<file path="config.mk">
export PLATFORM = asap7
export DESIGN_NAME = pin_sender
export DESIGN_NICKNAME = d
export VERILOG_FILES = /design/src/rtl/pin_pkg.sv /design/src/rtl/pin_gap_timer.sv /design/src/rtl/pin_sender.sv
export SDC_FILE = /design/constraint.sdc
export NUM_CORES = 1
export LEC_CHECK = 0
export BUFFER_PORTS_ARGS = -buffer_cell BUFx4_ASAP7_75t_R
export CAP_MARGIN = 30
export CORE_MARGIN = 1.5
export CORE_UTILIZATION = 30
export CORNER = BC
export DETAILED_ROUTE_END_ITERATION = 16
export PLACE_DENSITY = 0.57
export SYNTH_ARGS = -nofsm -noshare
export SYNTH_HDL_FRONTEND = slang
export SYNTH_HIERARCHICAL = 1
export SYNTH_MINIMUM_KEEP_SIZE = 0
export SYNTH_SLANG_ARGS = --single-unit
</file>
<file path="constraint.sdc">
# times in ps, capacitances in fF
create_clock -name clk -period 380 [get_ports clk]
set_input_delay 0 -clock clk [delete_from_list [all_inputs] [get_ports clk]]
set_output_delay 0 -clock clk [all_outputs]
set_load 3 [all_outputs]
</file>
<file path="src/rtl/pin_pkg.sv">
// rtl/pin_pkg.sv - shared types and constants for the PIN digit sender
package pin_pkg;

  localparam int PIN_W      = 8;
  localparam int DIGIT_W    = 2;
  localparam int PIN_DIGITS = 4;
  localparam int IDX_W      = $clog2(PIN_DIGITS);

  typedef enum logic [2:0] {
    ST_IDLE,
    ST_SEND,
    ST_GAP,
    ST_WAIT_RESP,
    ST_DRAIN
  } state_e;

  // Digit idx of a PIN word, most significant pair first.
  function automatic logic [DIGIT_W-1:0] pin_digit(input logic [PIN_W-1:0] p,
                                                   input logic [IDX_W-1:0] idx);
    logic [PIN_W-1:0] s;
    s = p << (DIGIT_W * idx);
    return s[PIN_W-1 -: DIGIT_W];
  endfunction

endpackage

</file>
<file path="src/rtl/pin_gap_timer.sv">
// rtl/pin_gap_timer.sv - loadable saturating down-counter with terminal-count flag
module pin_gap_timer #(
  parameter int W = 4
) (
  input  logic         clk,
  input  logic         reset_n,
  input  logic         load_i,
  input  logic [W-1:0] load_val_i,
  input  logic         en_i,
  output logic         tc_o
);

  logic [W-1:0] cnt_q, cnt_d;

  // Load wins over counting; the count parks at zero instead of wrapping.
  always_comb begin
    cnt_d = cnt_q;
    if (load_i) begin
      cnt_d = load_val_i;
    end else if (en_i && (cnt_q != '0)) begin
      cnt_d = cnt_q - 1'b1;
    end
  end

  // Counter register.
  always_ff @(posedge clk or negedge reset_n) begin
    if (!reset_n) begin
      cnt_q <= '0;
    end else begin
      cnt_q <= cnt_d;
    end
  end

  assign tc_o = (cnt_q == '0);

endmodule

</file>
<file path="src/rtl/pin_sender.sv">
// rtl/pin_sender.sv - serialises a PIN word to the checker; lockout under PIN_SENDER_LOCKOUT_EN
module pin_sender
  import pin_pkg::*;
#(
  parameter int DIGIT_GAP    = 4,
  parameter int RESP_TIMEOUT = 64,
  parameter int MAX_FAILS    = 3
) (
  input  logic               clk,
  input  logic               reset_n,
  input  logic               start,
  input  logic [PIN_W-1:0]   pin,
  output logic [DIGIT_W-1:0] digit,
  output logic               submit,
  input  logic               correct_in,
  input  logic               incorrect_in,
  output logic               busy,
  output logic               done,
  output logic               pass,
  output logic               fail,
  output logic               timeout,
  output logic               locked
);

  localparam int GAP_W = $clog2(DIGIT_GAP + 1);
  localparam int TO_W  = $clog2(RESP_TIMEOUT + 1);

  state_e             state_q, state_d;
  logic [PIN_W-1:0]   pin_q, pin_d;
  logic [IDX_W-1:0]   idx_q, idx_d;
  logic               pass_q, pass_d;
  logic               fail_q, fail_d;
  logic               to_q, to_d;
  logic               gap_load, gap_en, gap_tc;
  logic               to_load, to_en, to_tc;
  logic               attempt_pass, attempt_fail;
  logic               start_block;

  // Gap timer: loaded to DIGIT_GAP-1 in SEND so GAP lasts exactly DIGIT_GAP cycles.
  pin_gap_timer #(.W(GAP_W)) u_gap_timer (
    .clk        (clk),
    .reset_n    (reset_n),
    .load_i     (gap_load),
    .load_val_i (GAP_W'(DIGIT_GAP - 1)),
    .en_i       (gap_en),
    .tc_o       (gap_tc)
  );

  // Response timer: expires once RESP_TIMEOUT cycles have elapsed in WAIT_RESP.
  pin_gap_timer #(.W(TO_W)) u_resp_timer (
    .clk        (clk),
    .reset_n    (reset_n),
    .load_i     (to_load),
    .load_val_i (TO_W'(RESP_TIMEOUT)),
    .en_i       (to_en),
    .tc_o       (to_tc)
  );

  // Next-state and strobe logic; incorrect has priority over correct.
  always_comb begin
    state_d      = state_q;
    pin_d        = pin_q;
    idx_d        = idx_q;
    pass_d       = pass_q;
    fail_d       = fail_q;
    to_d         = to_q;
    gap_load     = 1'b0;
    gap_en       = 1'b0;
    to_load      = 1'b0;
    to_en        = 1'b0;
    submit       = 1'b0;
    done         = 1'b0;
    attempt_pass = 1'b0;
    attempt_fail = 1'b0;
    case (state_q)
      ST_IDLE: begin
        if (start && !start_block) begin
          pin_d   = pin;
          idx_d   = '0;
          pass_d  = 1'b0;
          fail_d  = 1'b0;
          to_d    = 1'b0;
          state_d = ST_SEND;
        end
      end
      ST_SEND: begin
        submit   = 1'b1;
        gap_load = 1'b1;
        state_d  = ST_GAP;
      end
      ST_GAP: begin
        gap_en = 1'b1;
        if (gap_tc) begin
          if (idx_q == IDX_W'(PIN_DIGITS - 1)) begin
            to_load = 1'b1;
            state_d = ST_WAIT_RESP;
          end else begin
            idx_d   = idx_q + 1'b1;
            state_d = ST_SEND;
          end
        end
      end
      ST_WAIT_RESP: begin
        to_en = 1'b1;
        if (incorrect_in) begin
          fail_d       = 1'b1;
          done         = 1'b1;
          attempt_fail = 1'b1;
          state_d      = ST_DRAIN;
        end else if (correct_in) begin
          pass_d       = 1'b1;
          done         = 1'b1;
          attempt_pass = 1'b1;
          state_d      = ST_DRAIN;
        end else if (to_tc) begin
          to_d         = 1'b1;
          done         = 1'b1;
          attempt_fail = 1'b1;
          state_d      = ST_IDLE;
        end
      end
      ST_DRAIN: begin
        if (!correct_in && !incorrect_in) begin
          state_d = ST_IDLE;
        end
      end
      default: state_d = ST_IDLE;
    endcase
  end

  // State and attempt registers.
  always_ff @(posedge clk or negedge reset_n) begin
    if (!reset_n) begin
      state_q <= ST_IDLE;
      pin_q   <= '0;
      idx_q   <= '0;
      pass_q  <= 1'b0;
      fail_q  <= 1'b0;
      to_q    <= 1'b0;
    end else begin
      state_q <= state_d;
      pin_q   <= pin_d;
      idx_q   <= idx_d;
      pass_q  <= pass_d;
      fail_q  <= fail_d;
      to_q    <= to_d;
    end
  end

  assign digit   = (state_q == ST_IDLE) ? '0 : pin_digit(pin_q, idx_q);
  assign busy    = (state_q != ST_IDLE);
  assign pass    = pass_q;
  assign fail    = fail_q;
  assign timeout = to_q;

`ifdef PIN_SENDER_LOCKOUT_EN
  localparam int FC_W = $clog2(MAX_FAILS + 1);

  logic [FC_W-1:0] fails_q, fails_d;
  logic            locked_q, locked_d;

  // Consecutive-fail count; a timeout counts as a failure, a pass clears it.
  always_comb begin
    fails_d  = fails_q;
    locked_d = locked_q;
    if (attempt_pass) begin
      fails_d = '0;
    end else if (attempt_fail && (fails_q != FC_W'(MAX_FAILS))) begin
      fails_d = fails_q + 1'b1;
    end
    if (fails_d == FC_W'(MAX_FAILS)) begin
      locked_d = 1'b1;
    end
  end

  // Lockout registers; locked only clears through reset.
  always_ff @(posedge clk or negedge reset_n) begin
    if (!reset_n) begin
      fails_q  <= '0;
      locked_q <= 1'b0;
    end else begin
      fails_q  <= fails_d;
      locked_q <= locked_d;
    end
  end

  assign locked      = locked_q;
  assign start_block = locked_q;
`else
  // MAX_FAILS has no role without lockout.
  logic unused_lockout;
  assign unused_lockout = (MAX_FAILS > 0) ^ attempt_pass ^ attempt_fail;
  assign locked         = 1'b0;
  assign start_block    = 1'b0;
`endif

endmodule
</file>
==> results_dict.tcl, run 1 <==
set metrics [dict create \
    die_h_microns 11.52 \
    tritoncts "built" \
    clk_latency_ps 38 \
    max_slew_margin 0.7299 \
    ys_ff_latch 26 \
    postCtsSetupBuffers 0 \
    dr.pass1.iters 2 \
    grt_pass1_vias 1496 \
    crit_top_cell "INVx1" \
    core_area_sq_um 70.96 \
    wl_microns 406 \
    dp_cells 267 \
    dieArea_sq_um 132.7 \
    vdd_ir_drop_max_v 0.002722 \
    status "finished, final reports clean" \
    yosys_warnings 34 \
    rows 31 \
    avgSynthCellArea_sq_um 0.1379 \
    clock_path_buffers 2 \
    end_kind "flip-flop" \
    arrival_ps 256 \
    crit_path_cell_trace "INVx1 > AND3x1 > AND4x1 > INVx1 > OA21x2 > AOI22x1" \
    dp_hpwl_microns 298.5 \
    cts-resized-gates 0 \
    ctsHtreeMaxLevel 1 \
    io_pins 22 \
    period_share 0.6090 \
    path_max_fanout 9 \
    synth_area_leaders "DFFASRHQNx1 45%, AO21x1 6.4%, NAND2x1 4.8%, OA21x2 4.2%, INVx1 4.0%" \
    clockRootBuffer "BUFx2" \
    path_buf_inv 2 \
    fillers 389 \
    die_w_microns 11.52 \
    via_per_inst 5.318 \
    drc 0 \
    cpLargestDelayFamily "simple AND/OR/NAND/NOR gates" \
    antenna_cells 0 \
    clock_skew_ps 3.459 \
    fin_tns_setup_ps 0 \
    port_buffers 20 \
    wl_per_cell_microns 1.372 \
    first_iter_violations 41 \
    ctsHoldBuffers 20 \
    initial_utilization 0.3070 \
    drive_above_1_share 0.3590 \
    fmax_mhz 4321 \
    drv_cap 0 \
    layout.cells.non_filler 296 \
    wl_m2_microns 173 \
    rsz0062_at_grt "false" \
    gp_routability_congestion 0.5178 \
    ys_types 33 \
    final_net_count 248 \
    synthToLayoutAreaGrowth_pct 31.66 \
    syn_area_sq_um 21.78 \
    finalHoldViolations 0 \
    wl_m4_microns 26 \
    grt.total_usage 0.03753 \
    tightestPinTransition_ps 86.42 \
    layout_min_cycle_time_ps 231.4 \
    yosys.area.top_type_share 0.4525 \
    p_total_w 0.0005598 \
    routed.top_layer "M5" \
    critPathKind "flip-flop to flip-flop" \
    grt_pass1_wl_microns 665 \
    synthArstFlopShare 1.000 \
    clk_pin_slew_worst_paths_ps 31 \
    syn_inst 158 \
    drv_slew 0 \
    ys_top_cells_by_count "26 x DFFASRHQNx1, 20 x INVx1, 16 x AO21x1" \
    cp-start-kind "flip-flop" \
    cts_sinks 26 \
    final_area_sq_um 28.68 \
    placed_cell_area_sq_um 26.46 \
    slowest_stage "DFFASRHQNx1" \
    yosysMostFrequentCell "DFFASRHQNx1" \
    ys_dominant_reg_cell "DFFASRHQNx1" \
    ant_nets 0 \
    power.density_nw_per_um2 19520 \
    critPathRequiredTime_ps 404 \
    synth_top_cell_by_area "DFFASRHQNx1" \
    ys_seq_area_frac 0.4525 \
    cts_buffers 3 \
    critPathMaxStageDelay_ps 58 \
    hp-class "input port to flip-flop" \
    wl_m3_microns 183 \
    grt.overflow.total 0 \
    finalSetupViolations 0 \
    dr_total_vias 1574 \
    p_leak_nw 13.76 \
    grt_max_degree 27 \
]
## logic make-up (layout without fill, tap and decap cells)
| logic type | after synthesis | after routing | share of synthesized area |
|---|---|---|---|
| DFF | 26 | 26 | 0.4525 |
| AOI/OAI and AO/OA | 43 | 43 | 0.2082 |
| xor gates and xnor gates | 2 | 2 | 0.01606 |
| other | 4 | 37 | 0.008032 |
| buffers and inverters | 27 | 70 | 0.07229 |
| and+or+nand+nor | 56 | 56 | 0.2430 |
## layout make-up
cell class / instances / area [sq um] / share of cell area
clock buffers: 4 / 0.3937 / 0.01373
inverters: 21 / 0.9623 / 0.03355
multi-input cells: 101 / 10.18 / 0.3549
flip-flops and latches: 26 / 9.856 / 0.3437
well taps: 62 / 1.808 / 0.06304
tie cells: 37 / 1.618 / 0.05643
repair buffers: 45 / 3.864 / 0.1347
## through the flow
stage	setup WS [ps]	utilization	hold slack [ps]
4_1_cts	146.8	0.3990	0.07028
6_report	148.6	0.4042	1.990
2_1_floorplan	172.0	-	-16.90
3_5_place_dp	153.7	0.3729	9.263
3_3_place_gp	157.9	0.3729	9.277
5_1_grt	138.8	0.4042	0.3673
## cells in the final DEF (no fill, tap or decap), drive strengths merged, types with 3 or more instances in the layout
| cell | Yosys | layout |
|---|---|---|
| OA211 | 4 | 4 |
| BUF | 6 | 49 |
| TIELO | 1 | 8 |
| AO21 | 19 | 19 |
| INV | 21 | 21 |
| DFFASRHQN | 26 | 26 |
| AND4 | 3 | 3 |
| AND3 | 10 | 10 |
| AND2 | 9 | 9 |
| NAND2 | 12 | 12 |
| TIEHI | 3 | 29 |
| NOR2 | 9 | 9 |
| OA21 | 9 | 9 |
| AND5 | 3 | 3 |
| OR2 | 5 | 5 |
## per-layer routing
layer	up-vias	global-route usage
M7	-	0
M1	646	-
M5	0	0.01442
M3	53	0.06955
M2	857	0.08740
M6	0	0
M4	18	0.01248
## state kept, by name (all words and copies together), names as in the netlist
signal,cells
pin_q,8
u_resp_timer/cnt_q,7
state_q,3
u_gap_timer/cnt_q,3
idx_q,2
fail,1
pass,1
timeout,1
## worst min-delay path: cells and delay by family
family                 cells  cell delay [ps]
AOI/OAI and AO/OA          1               14
buffers and inverters      3               40
## where the power goes
part	internal (W)	switching, W	leakage, nW
combinational	0.000156	0.000134	10.6
sequential	0.000161	0.0000554	2.89
clock	0.0000227	0.0000306	0.283
## final timing paths
path | to | start | slack [ps] | cells past startpoint
worst max-delay path | u_resp_timer/cnt_q[3]$_DFFE_PN0P_ | state_q[1]$_DFFE_PN0P_ | 149 | 6
worst min-delay path | pin_q[3]$_DFFE_PN0P_ | pin[3] | 2 | 4
worst max register to register | u_resp_timer/cnt_q[3]$_DFFE_PN0P_ | state_q[1]$_DFFE_PN0P_ | 149 | 6
worst min register to register | fail$_DFFE_PN0P_ | fail$_DFFE_PN0P_ | 48 | 2
max in group asynchronous | u_resp_timer/cnt_q[2]$_DFFE_PN0P_ | reset_n | 349 | 4
min in group asynchronous | pin_q[6]$_DFFE_PN0P_ | reset_n | 7 | 4
(Power assumes the default switching activity.)
==> run 2: changes to the inputs <==
Settings changed: ABC_AREA set to 1, PLACE_DENSITY 0.57 to 0.58.
Clock period 380 ps to 210 ps, I/O delays scaled along.
==> run 2 against run 1 <==
Register-to-register slack got worse by 140 ps. Critical path depth unchanged. Sequential power increased by 71%. Critical endpoint is now digit[1]. Largest cell class unchanged.
==> results_dict.tcl, run 2 <==
set metrics [dict create \
    clock_skew_ps 4.025 \
    wl_m2_microns 187 \
    grt_pass1_vias 1999 \
    hp-class "input port to flip-flop" \
    end_kind "output pin" \
    synthAdderAreaFrac 0 \
    synth_compound_area_frac 0.2186 \
    r2r-start "u_gap_timer/cnt_q[0]$_DFFE_PN0P_" \
    syn_inst 221 \
    clock_path_buffers 2 \
    port_buffers 20 \
    ys_top_cells_by_count "31 x INVx1, 29 x NAND2x1, 28 x NOR2x1" \
    cp-start-kind "flip-flop" \
    synth_area_leaders "DFFASRHQNx1 35%, OAI21x1 10%, NAND2x1 9.1%, NOR2x1 8.8%, INVx1 4.9%" \
    wl_m3_microns 277 \
    dieArea_sq_um 159.7 \
    cp-endpoint "digit[1]" \
    crit_path_cell_trace "NAND2x2 > BUFx3 > NOR2x2 > INVx2 > OA21x2 > BUFx4" \
    initial_utilization 0.3069 \
    ys_dominant_reg_cell "DFFASRHQNx1" \
    p_leak_nw 18.71 \
    yosys_warnings 34 \
    grt.total_usage 0.04011 \
    ys_types 30 \
    via_per_inst 5.121 \
    r2r.worst_path.cells 6 \
    drv_cap 0 \
    rows 35 \
    wl_per_cell_microns 1.309 \
    clk_pin_slew_worst_paths_ps 36 \
    critPathMaxStageDelay_ps 55 \
    power.density_nw_per_um2 37390 \
    yosys.area_share.simple 0.3264 \
    synth_top_cell_by_area "DFFASRHQNx1" \
    gp_routability_congestion 0.5257 \
    drive_above_1_share 0.3145 \
    drv_slew 0 \
    tightestPinTransition_ps 89.35 \
    finalHoldViolations 0 \
    clk_latency_ps 39 \
    placed_cell_area_sq_um 33.62 \
    fmax_mhz 4972 \
    cp-startpoint "state_q[2]$_DFFE_PN0P_" \
    drc 0 \
    dr.pass1.iters 2 \
    synthXorXnorAreaFrac 0.005753 \
    wl_microns 508 \
    final_net_count 332 \
    grt.overflow.total 0 \
    mostFrequentLayoutCell "BUFx2" \
    yosysMostFrequentCell "INVx1" \
    clockRootBuffer "BUFx2" \
    max_slew_margin 0.7208 \
    final_area_sq_um 36.73 \
    io_pins 22 \
    path_max_fanout 7 \
    arrival_ps 201 \
    period_share 0.9577 \
    yosys.area.top_type_share 0.3536 \
    layout_min_cycle_time_ps 201.1 \
    ys_ff_latch 26 \
    fin_tns_setup_ps 0 \
    core_area_sq_um 90.83 \
    grt_max_degree 27 \
    largest_reg_flops 8 \
    finalSetupViolations 0 \
    ant_nets 0 \
    syn_area_sq_um 27.88 \
    critPathRequiredTime_ps 210 \
    dr_total_vias 1987 \
    vdd_ir_drop_max_v 0.007119 \
    wl_m4_microns 32 \
    first_iter_violations 29 \
    ctsHtreeMaxLevel 1 \
    dp_hpwl_microns 385.1 \
    ys_seq_area_frac 0.3536 \
    fillers 479 \
    synth_comb_area_leader "simple AND/OR/NAND/NOR gates" \
    die_w_microns 12.64 \
    cts_sinks 26 \
    die_h_microns 12.64 \
    status "finished, final reports clean" \
    fin_hold_ws_ps 2.078 \
    most-common-layout-cells "33 x BUFx2, 30 x INVx1, 29 x NAND2x1, 29 x TIEHIx1, 27 x NOR2x1" \
    rrSetupSlack_ps 12 \
    worstHoldPathCells 4 \
    avgSynthCellArea_sq_um 0.1261 \
    r2r_end "u_resp_timer/cnt_q[1]$_DFFE_PN0P_" \
    reg_top3 "pin_q x8, u_resp_timer/cnt_q x7" \
    largest_register "pin_q" \
    grt_pass1_wl_microns 880 \
    tritoncts "built" \
    antenna_cells 0 \
    synthToLayoutAreaGrowth_pct 31.75 \
    critPathKind "flip-flop to output pin" \
    slowest_stage "DFFASRHQNx1" \
    cts_buffers 3 \
    synthArstFlopShare 1.000 \
]
-- run 2: routing by layer --
metal | share of wire | up-vias | global-route usage
M7 | 0 | - | 0
M6 | 0 | 0 | 0
M5 | 0.020 | 0 | 0.004547
M4 | 0.063 | 12 | 0.01498
M3 | 0.55 | 60 | 0.09111
M2 | 0.37 | 1067 | 0.08148
M1 | - | 848 | -
-- run 2: how the worst min path moves through the flow --
stage | start | endpoint | slack [ps]
after global routing | start | pin_q[0]$_DFFE_PN0P_ | 0.7
after detailed placement | reset_n | pin_q[7]$_DFFE_PN0P_ | 9
final | start | pin_q[3]$_DFFE_PN0P_ | 2
after floorplan | reset_n | fail$_DFFE_PN0P_ | -17
after CTS | start | pin_q[1]$_DFFE_PN0P_ | 0.6
after global placement | reset_n | pin_q[6]$_DFFE_PN0P_ | 9
-- run 2: stage by stage --
stage	worst slack, ps	utilization	total power (W)	std cells
after floorplan	0.1844	-	0.001081	254
after global placement	15.80	0.3701	0.001228	347
after detailed placement	17.28	0.3701	0.001232	347
after CTS	5.176	0.4013	0.001367	385
after global routing	-0.4969	0.4043	0.001437	388
final	8.881	0.4043	0.001373	388
-- run 2: critical path: cells and delay by family (launching register included) --
family          cells  cell delay (ps)
flops               1               55
simple gates        2               33
compound gates      1               17
buf+inv             3               54
-- run 2: final cells by class --
class / instances / area [sq um] / area share
Clock buffer: 3 / 0.2187 / 0.005955
Sequential cell: 26 / 9.856 / 0.2684
Inverter: 35 / 1.706 / 0.04645
Tap cell: 70 / 2.041 / 0.05558
Clock inverter: 1 / 0.07290 / 0.001985
Timing Repair Buffer: 68 / 5.803 / 0.1580
Tie cell: 37 / 1.618 / 0.04407
Multi-Input combinational cell: 148 / 15.41 / 0.4196
-- run 2: cell families after synthesis --
| logic type | Yosys count |
|---|---|
| DFF | 26 |
| buffers and inverters | 43 |
| xor gates and xnor gates | 1 |
| other | 4 |
| and+or+nand+nor | 91 |
| AOI/OAI and AO/OA | 56 |
-- run 2: repair_timing --
item,4_1_cts,5_1_grt
pin swaps,2,0
resized for setup,0,1
hold buffers,30,0
hold endpoints to repair,39,0
endpoints found under the setup margin,3,2
setup buffers,4,3
-- run 2: report_power, final --
part / internal [W] / switching, W
logic: 0.000399 / 0.000519
clock network: 0.0000226 / 0.0000632
registers: 0.000303 / 0.0000663
total: 0.000724 / 0.000649
==> run 3: changes to the inputs <==
Settings changed: CORE_UTILIZATION 30 to 40, PLACE_DENSITY 0.58 to 0.7.
==> run 3 against run 2 <==
Die area down 19%. Final cell count down 4.6%. Design area down 2.5%. Non-clock buffer count down 7. Critical path depth unchanged. Global-route usage up 0.95 points. Wire length down 6.3%. Largest cell class unchanged.
==> results_dict.tcl, run 3 (synthesis gave the netlist of run 2 again) <==
set metrics [dict create \
    fin_tns_setup_ps 0 \
    wl_m4_microns 31 \
    pre_cts_slack_ps 16.76 \
    tritoncts "built" \
    max_slew_margin 0.7320 \
    path_max_fanout 7 \
    largest_register "pin_q" \
    finalHoldViolations 0 \
    dp_hpwl_microns 368.8 \
    first_iter_violations 17 \
    cts-resized-gates 0 \
    initial_utilization 0.4139 \
    antenna_cells 0 \
    r2r.worst_path.cells 6 \
    core_area_sq_um 67.36 \
    drv_cap 0 \
    io_pins 22 \
    r2r-start "u_gap_timer/cnt_q[0]$_DFFE_PN0P_" \
    wl_per_cell_microns 1.286 \
    wl_m3_microns 255 \
    pwr-share-comb 0.666 \
    end_kind "output pin" \
    grt.overflow.total 0 \
    grt.total_usage 0.04957 \
    clockRootBuffer "BUFx2" \
    mostFrequentLayoutCell "INVx1" \
    arrival_ps 201 \
    finalSetupViolations 0 \
    most-common-layout-cells "31 x INVx1, 29 x NAND2x1, 29 x BUFx2, 29 x TIEHIx1, 27 x NOR2x1" \
    period_share 0.9566 \
    power.density_nw_per_um2 37130 \
    clock_path_buffers 2 \
    wl_m2_microns 175 \
    p_int_w 0.0006965 \
    layout_setup_ws_ps 9.107 \
    synthToLayoutAreaGrowth_pct 28.40 \
    dieArea_sq_um 128.8 \
    rrSetupSlack_ps 15 \
    layout_min_cycle_time_ps 200.9 \
    status "finished, final reports clean" \
    grt_pass1_wl_microns 842 \
    tightestPinTransition_ps 85.77 \
    gp_routability_congestion 0.5236 \
    port_buffers 20 \
    grt_pass1_vias 2008 \
    power_switching_w 0.0006327 \
    rows 30 \
    drive_above_1_share 0.2935 \
    wl_microns 476 \
    p_leak_nw 18.22 \
    critPathRequiredTime_ps 210 \
    fmax_mhz 4978 \
    clock_skew_ps 3.670 \
    drv_slew 0 \
    clk_pin_slew_worst_paths_ps 31 \
    rsz0062_at_grt "false" \
    largest_reg_flops 8 \
    netSwitchingFraction 0.4760 \
    reg_top3 "pin_q x8, u_resp_timer/cnt_q x7" \
    cp-startpoint "state_q[1]$_DFFE_PN0P_" \
    cts_sinks 26 \
    drc 0 \
    ctsHtreeMaxLevel 1 \
    final_net_count 325 \
    die_w_microns 11.35 \
    dr.pass1.iters 2 \
    grt_max_degree 27 \
    r2r_end "u_resp_timer/cnt_q[4]$_DFFE_PN0P_" \
    cts_buffers 3 \
    ant_nets 0 \
    cp-start-kind "flip-flop" \
    vdd_ir_drop_max_v 0.009150 \
    cp-endpoint "digit[0]" \
    clk_latency_ps 37 \
    via_per_inst 5.370 \
    critPathKind "flip-flop to output pin" \
    die_h_microns 11.35 \
    clockPowerShare 0.056 \
    dr_total_vias 1987 \
    p_seq_frac 0.278 \
    hp-class "input port to flip-flop" \
]
## run 3: cell count changes in the layout (fill, tap and decap cells not counted), sizes merged
cell	previous run	this run
INV	36	35
BUF	71	64
## run 3: repair_timing
action,4_1_cts,5_1_grt
setup buffers,2,3
endpoints found under the setup margin,1,1
hold buffers,25,1
gates cloned,0,0
hold endpoints to repair,38,1
## run 3: cell type report
type / instances / area, sq um
clock buffers: 3 / 0.2187
fillers: 373 / 31.57
inverters: 35 / 1.691
multi-input cells: 148 / 15.41
flip-flops and latches: 26 / 9.856
well taps: 60 / 1.750
tie cells: 37 / 1.618
repair buffers: 61 / 5.249
## run 3: worst min path at each step
stage | from | endpoint | slack [ps] | cells after the start
2_1_floorplan | reset_n | fail$_DFFE_PN0P_ | -17 | 0
3_3_place_gp | reset_n | u_resp_timer/cnt_q[2]$_DFFE_PN0P_ | 10 | 1
3_5_place_dp | reset_n | u_resp_timer/cnt_q[0]$_DFFE_PN0P_ | 10 | 1
4_1_cts | pin[6] | pin_q[6]$_DFFE_PN0P_ | 0.9 | 4
5_1_grt | pin[5] | pin_q[5]$_DFFE_PN0P_ | 0.2 | 4
6_report | pin[5] | pin_q[5]$_DFFE_PN0P_ | 3 | 4
## run 3: critical path, cell delays in order (launching register included)
cell         delay [ps]
DFFASRHQNx1          54
BUFx3                25
INVx4                13
NOR2x2               19
INVx2                14
OA21x2               18
BUFx4                19
## run 3: metal layers
| metal | GRT usage | vias up | share of wire |
|---|---|---|---|
| M7 | 0 | - | 0 |
| M5 | 0.009241 | 0 | 0.027 |
| M4 | 0.01884 | 12 | 0.065 |
| M1 | - | 833 | - |
| M2 | 0.1014 | 1081 | 0.37 |
| M6 | 0 | 0 | 0 |
| M3 | 0.1092 | 61 | 0.54 |
## run 3: power groups by stage
stage                     clock network [W]  registers, W  logic (W)
final                             0.0000739      0.000370   0.000885
after global routing              0.0000807      0.000377   0.000932
after CTS                         0.0000760      0.000373   0.000873
after detailed placement                  0      0.000383   0.000843
after global placement                    0      0.000383   0.000838
after floorplan                           0      0.000394   0.000687
## run 3: through the flow
step / instance area (sq um) / hold slack [ps] / instances / utilization / power (W)
2_1_floorplan: 29.39 / -16.90 / 254 / - / 0.001081
3_3_place_gp: 33.24 / 9.827 / 336 / 0.4935 / 0.001221
3_5_place_dp: 33.24 / 9.628 / 336 / 0.4935 / 0.001226
4_1_cts: 35.46 / 0.8898 / 366 / 0.5264 / 0.001322
5_1_grt: 35.79 / 0.2076 / 370 / 0.5314 / 0.001390
6_report: 35.79 / 2.640 / 370 / 0.5314 / 0.001329
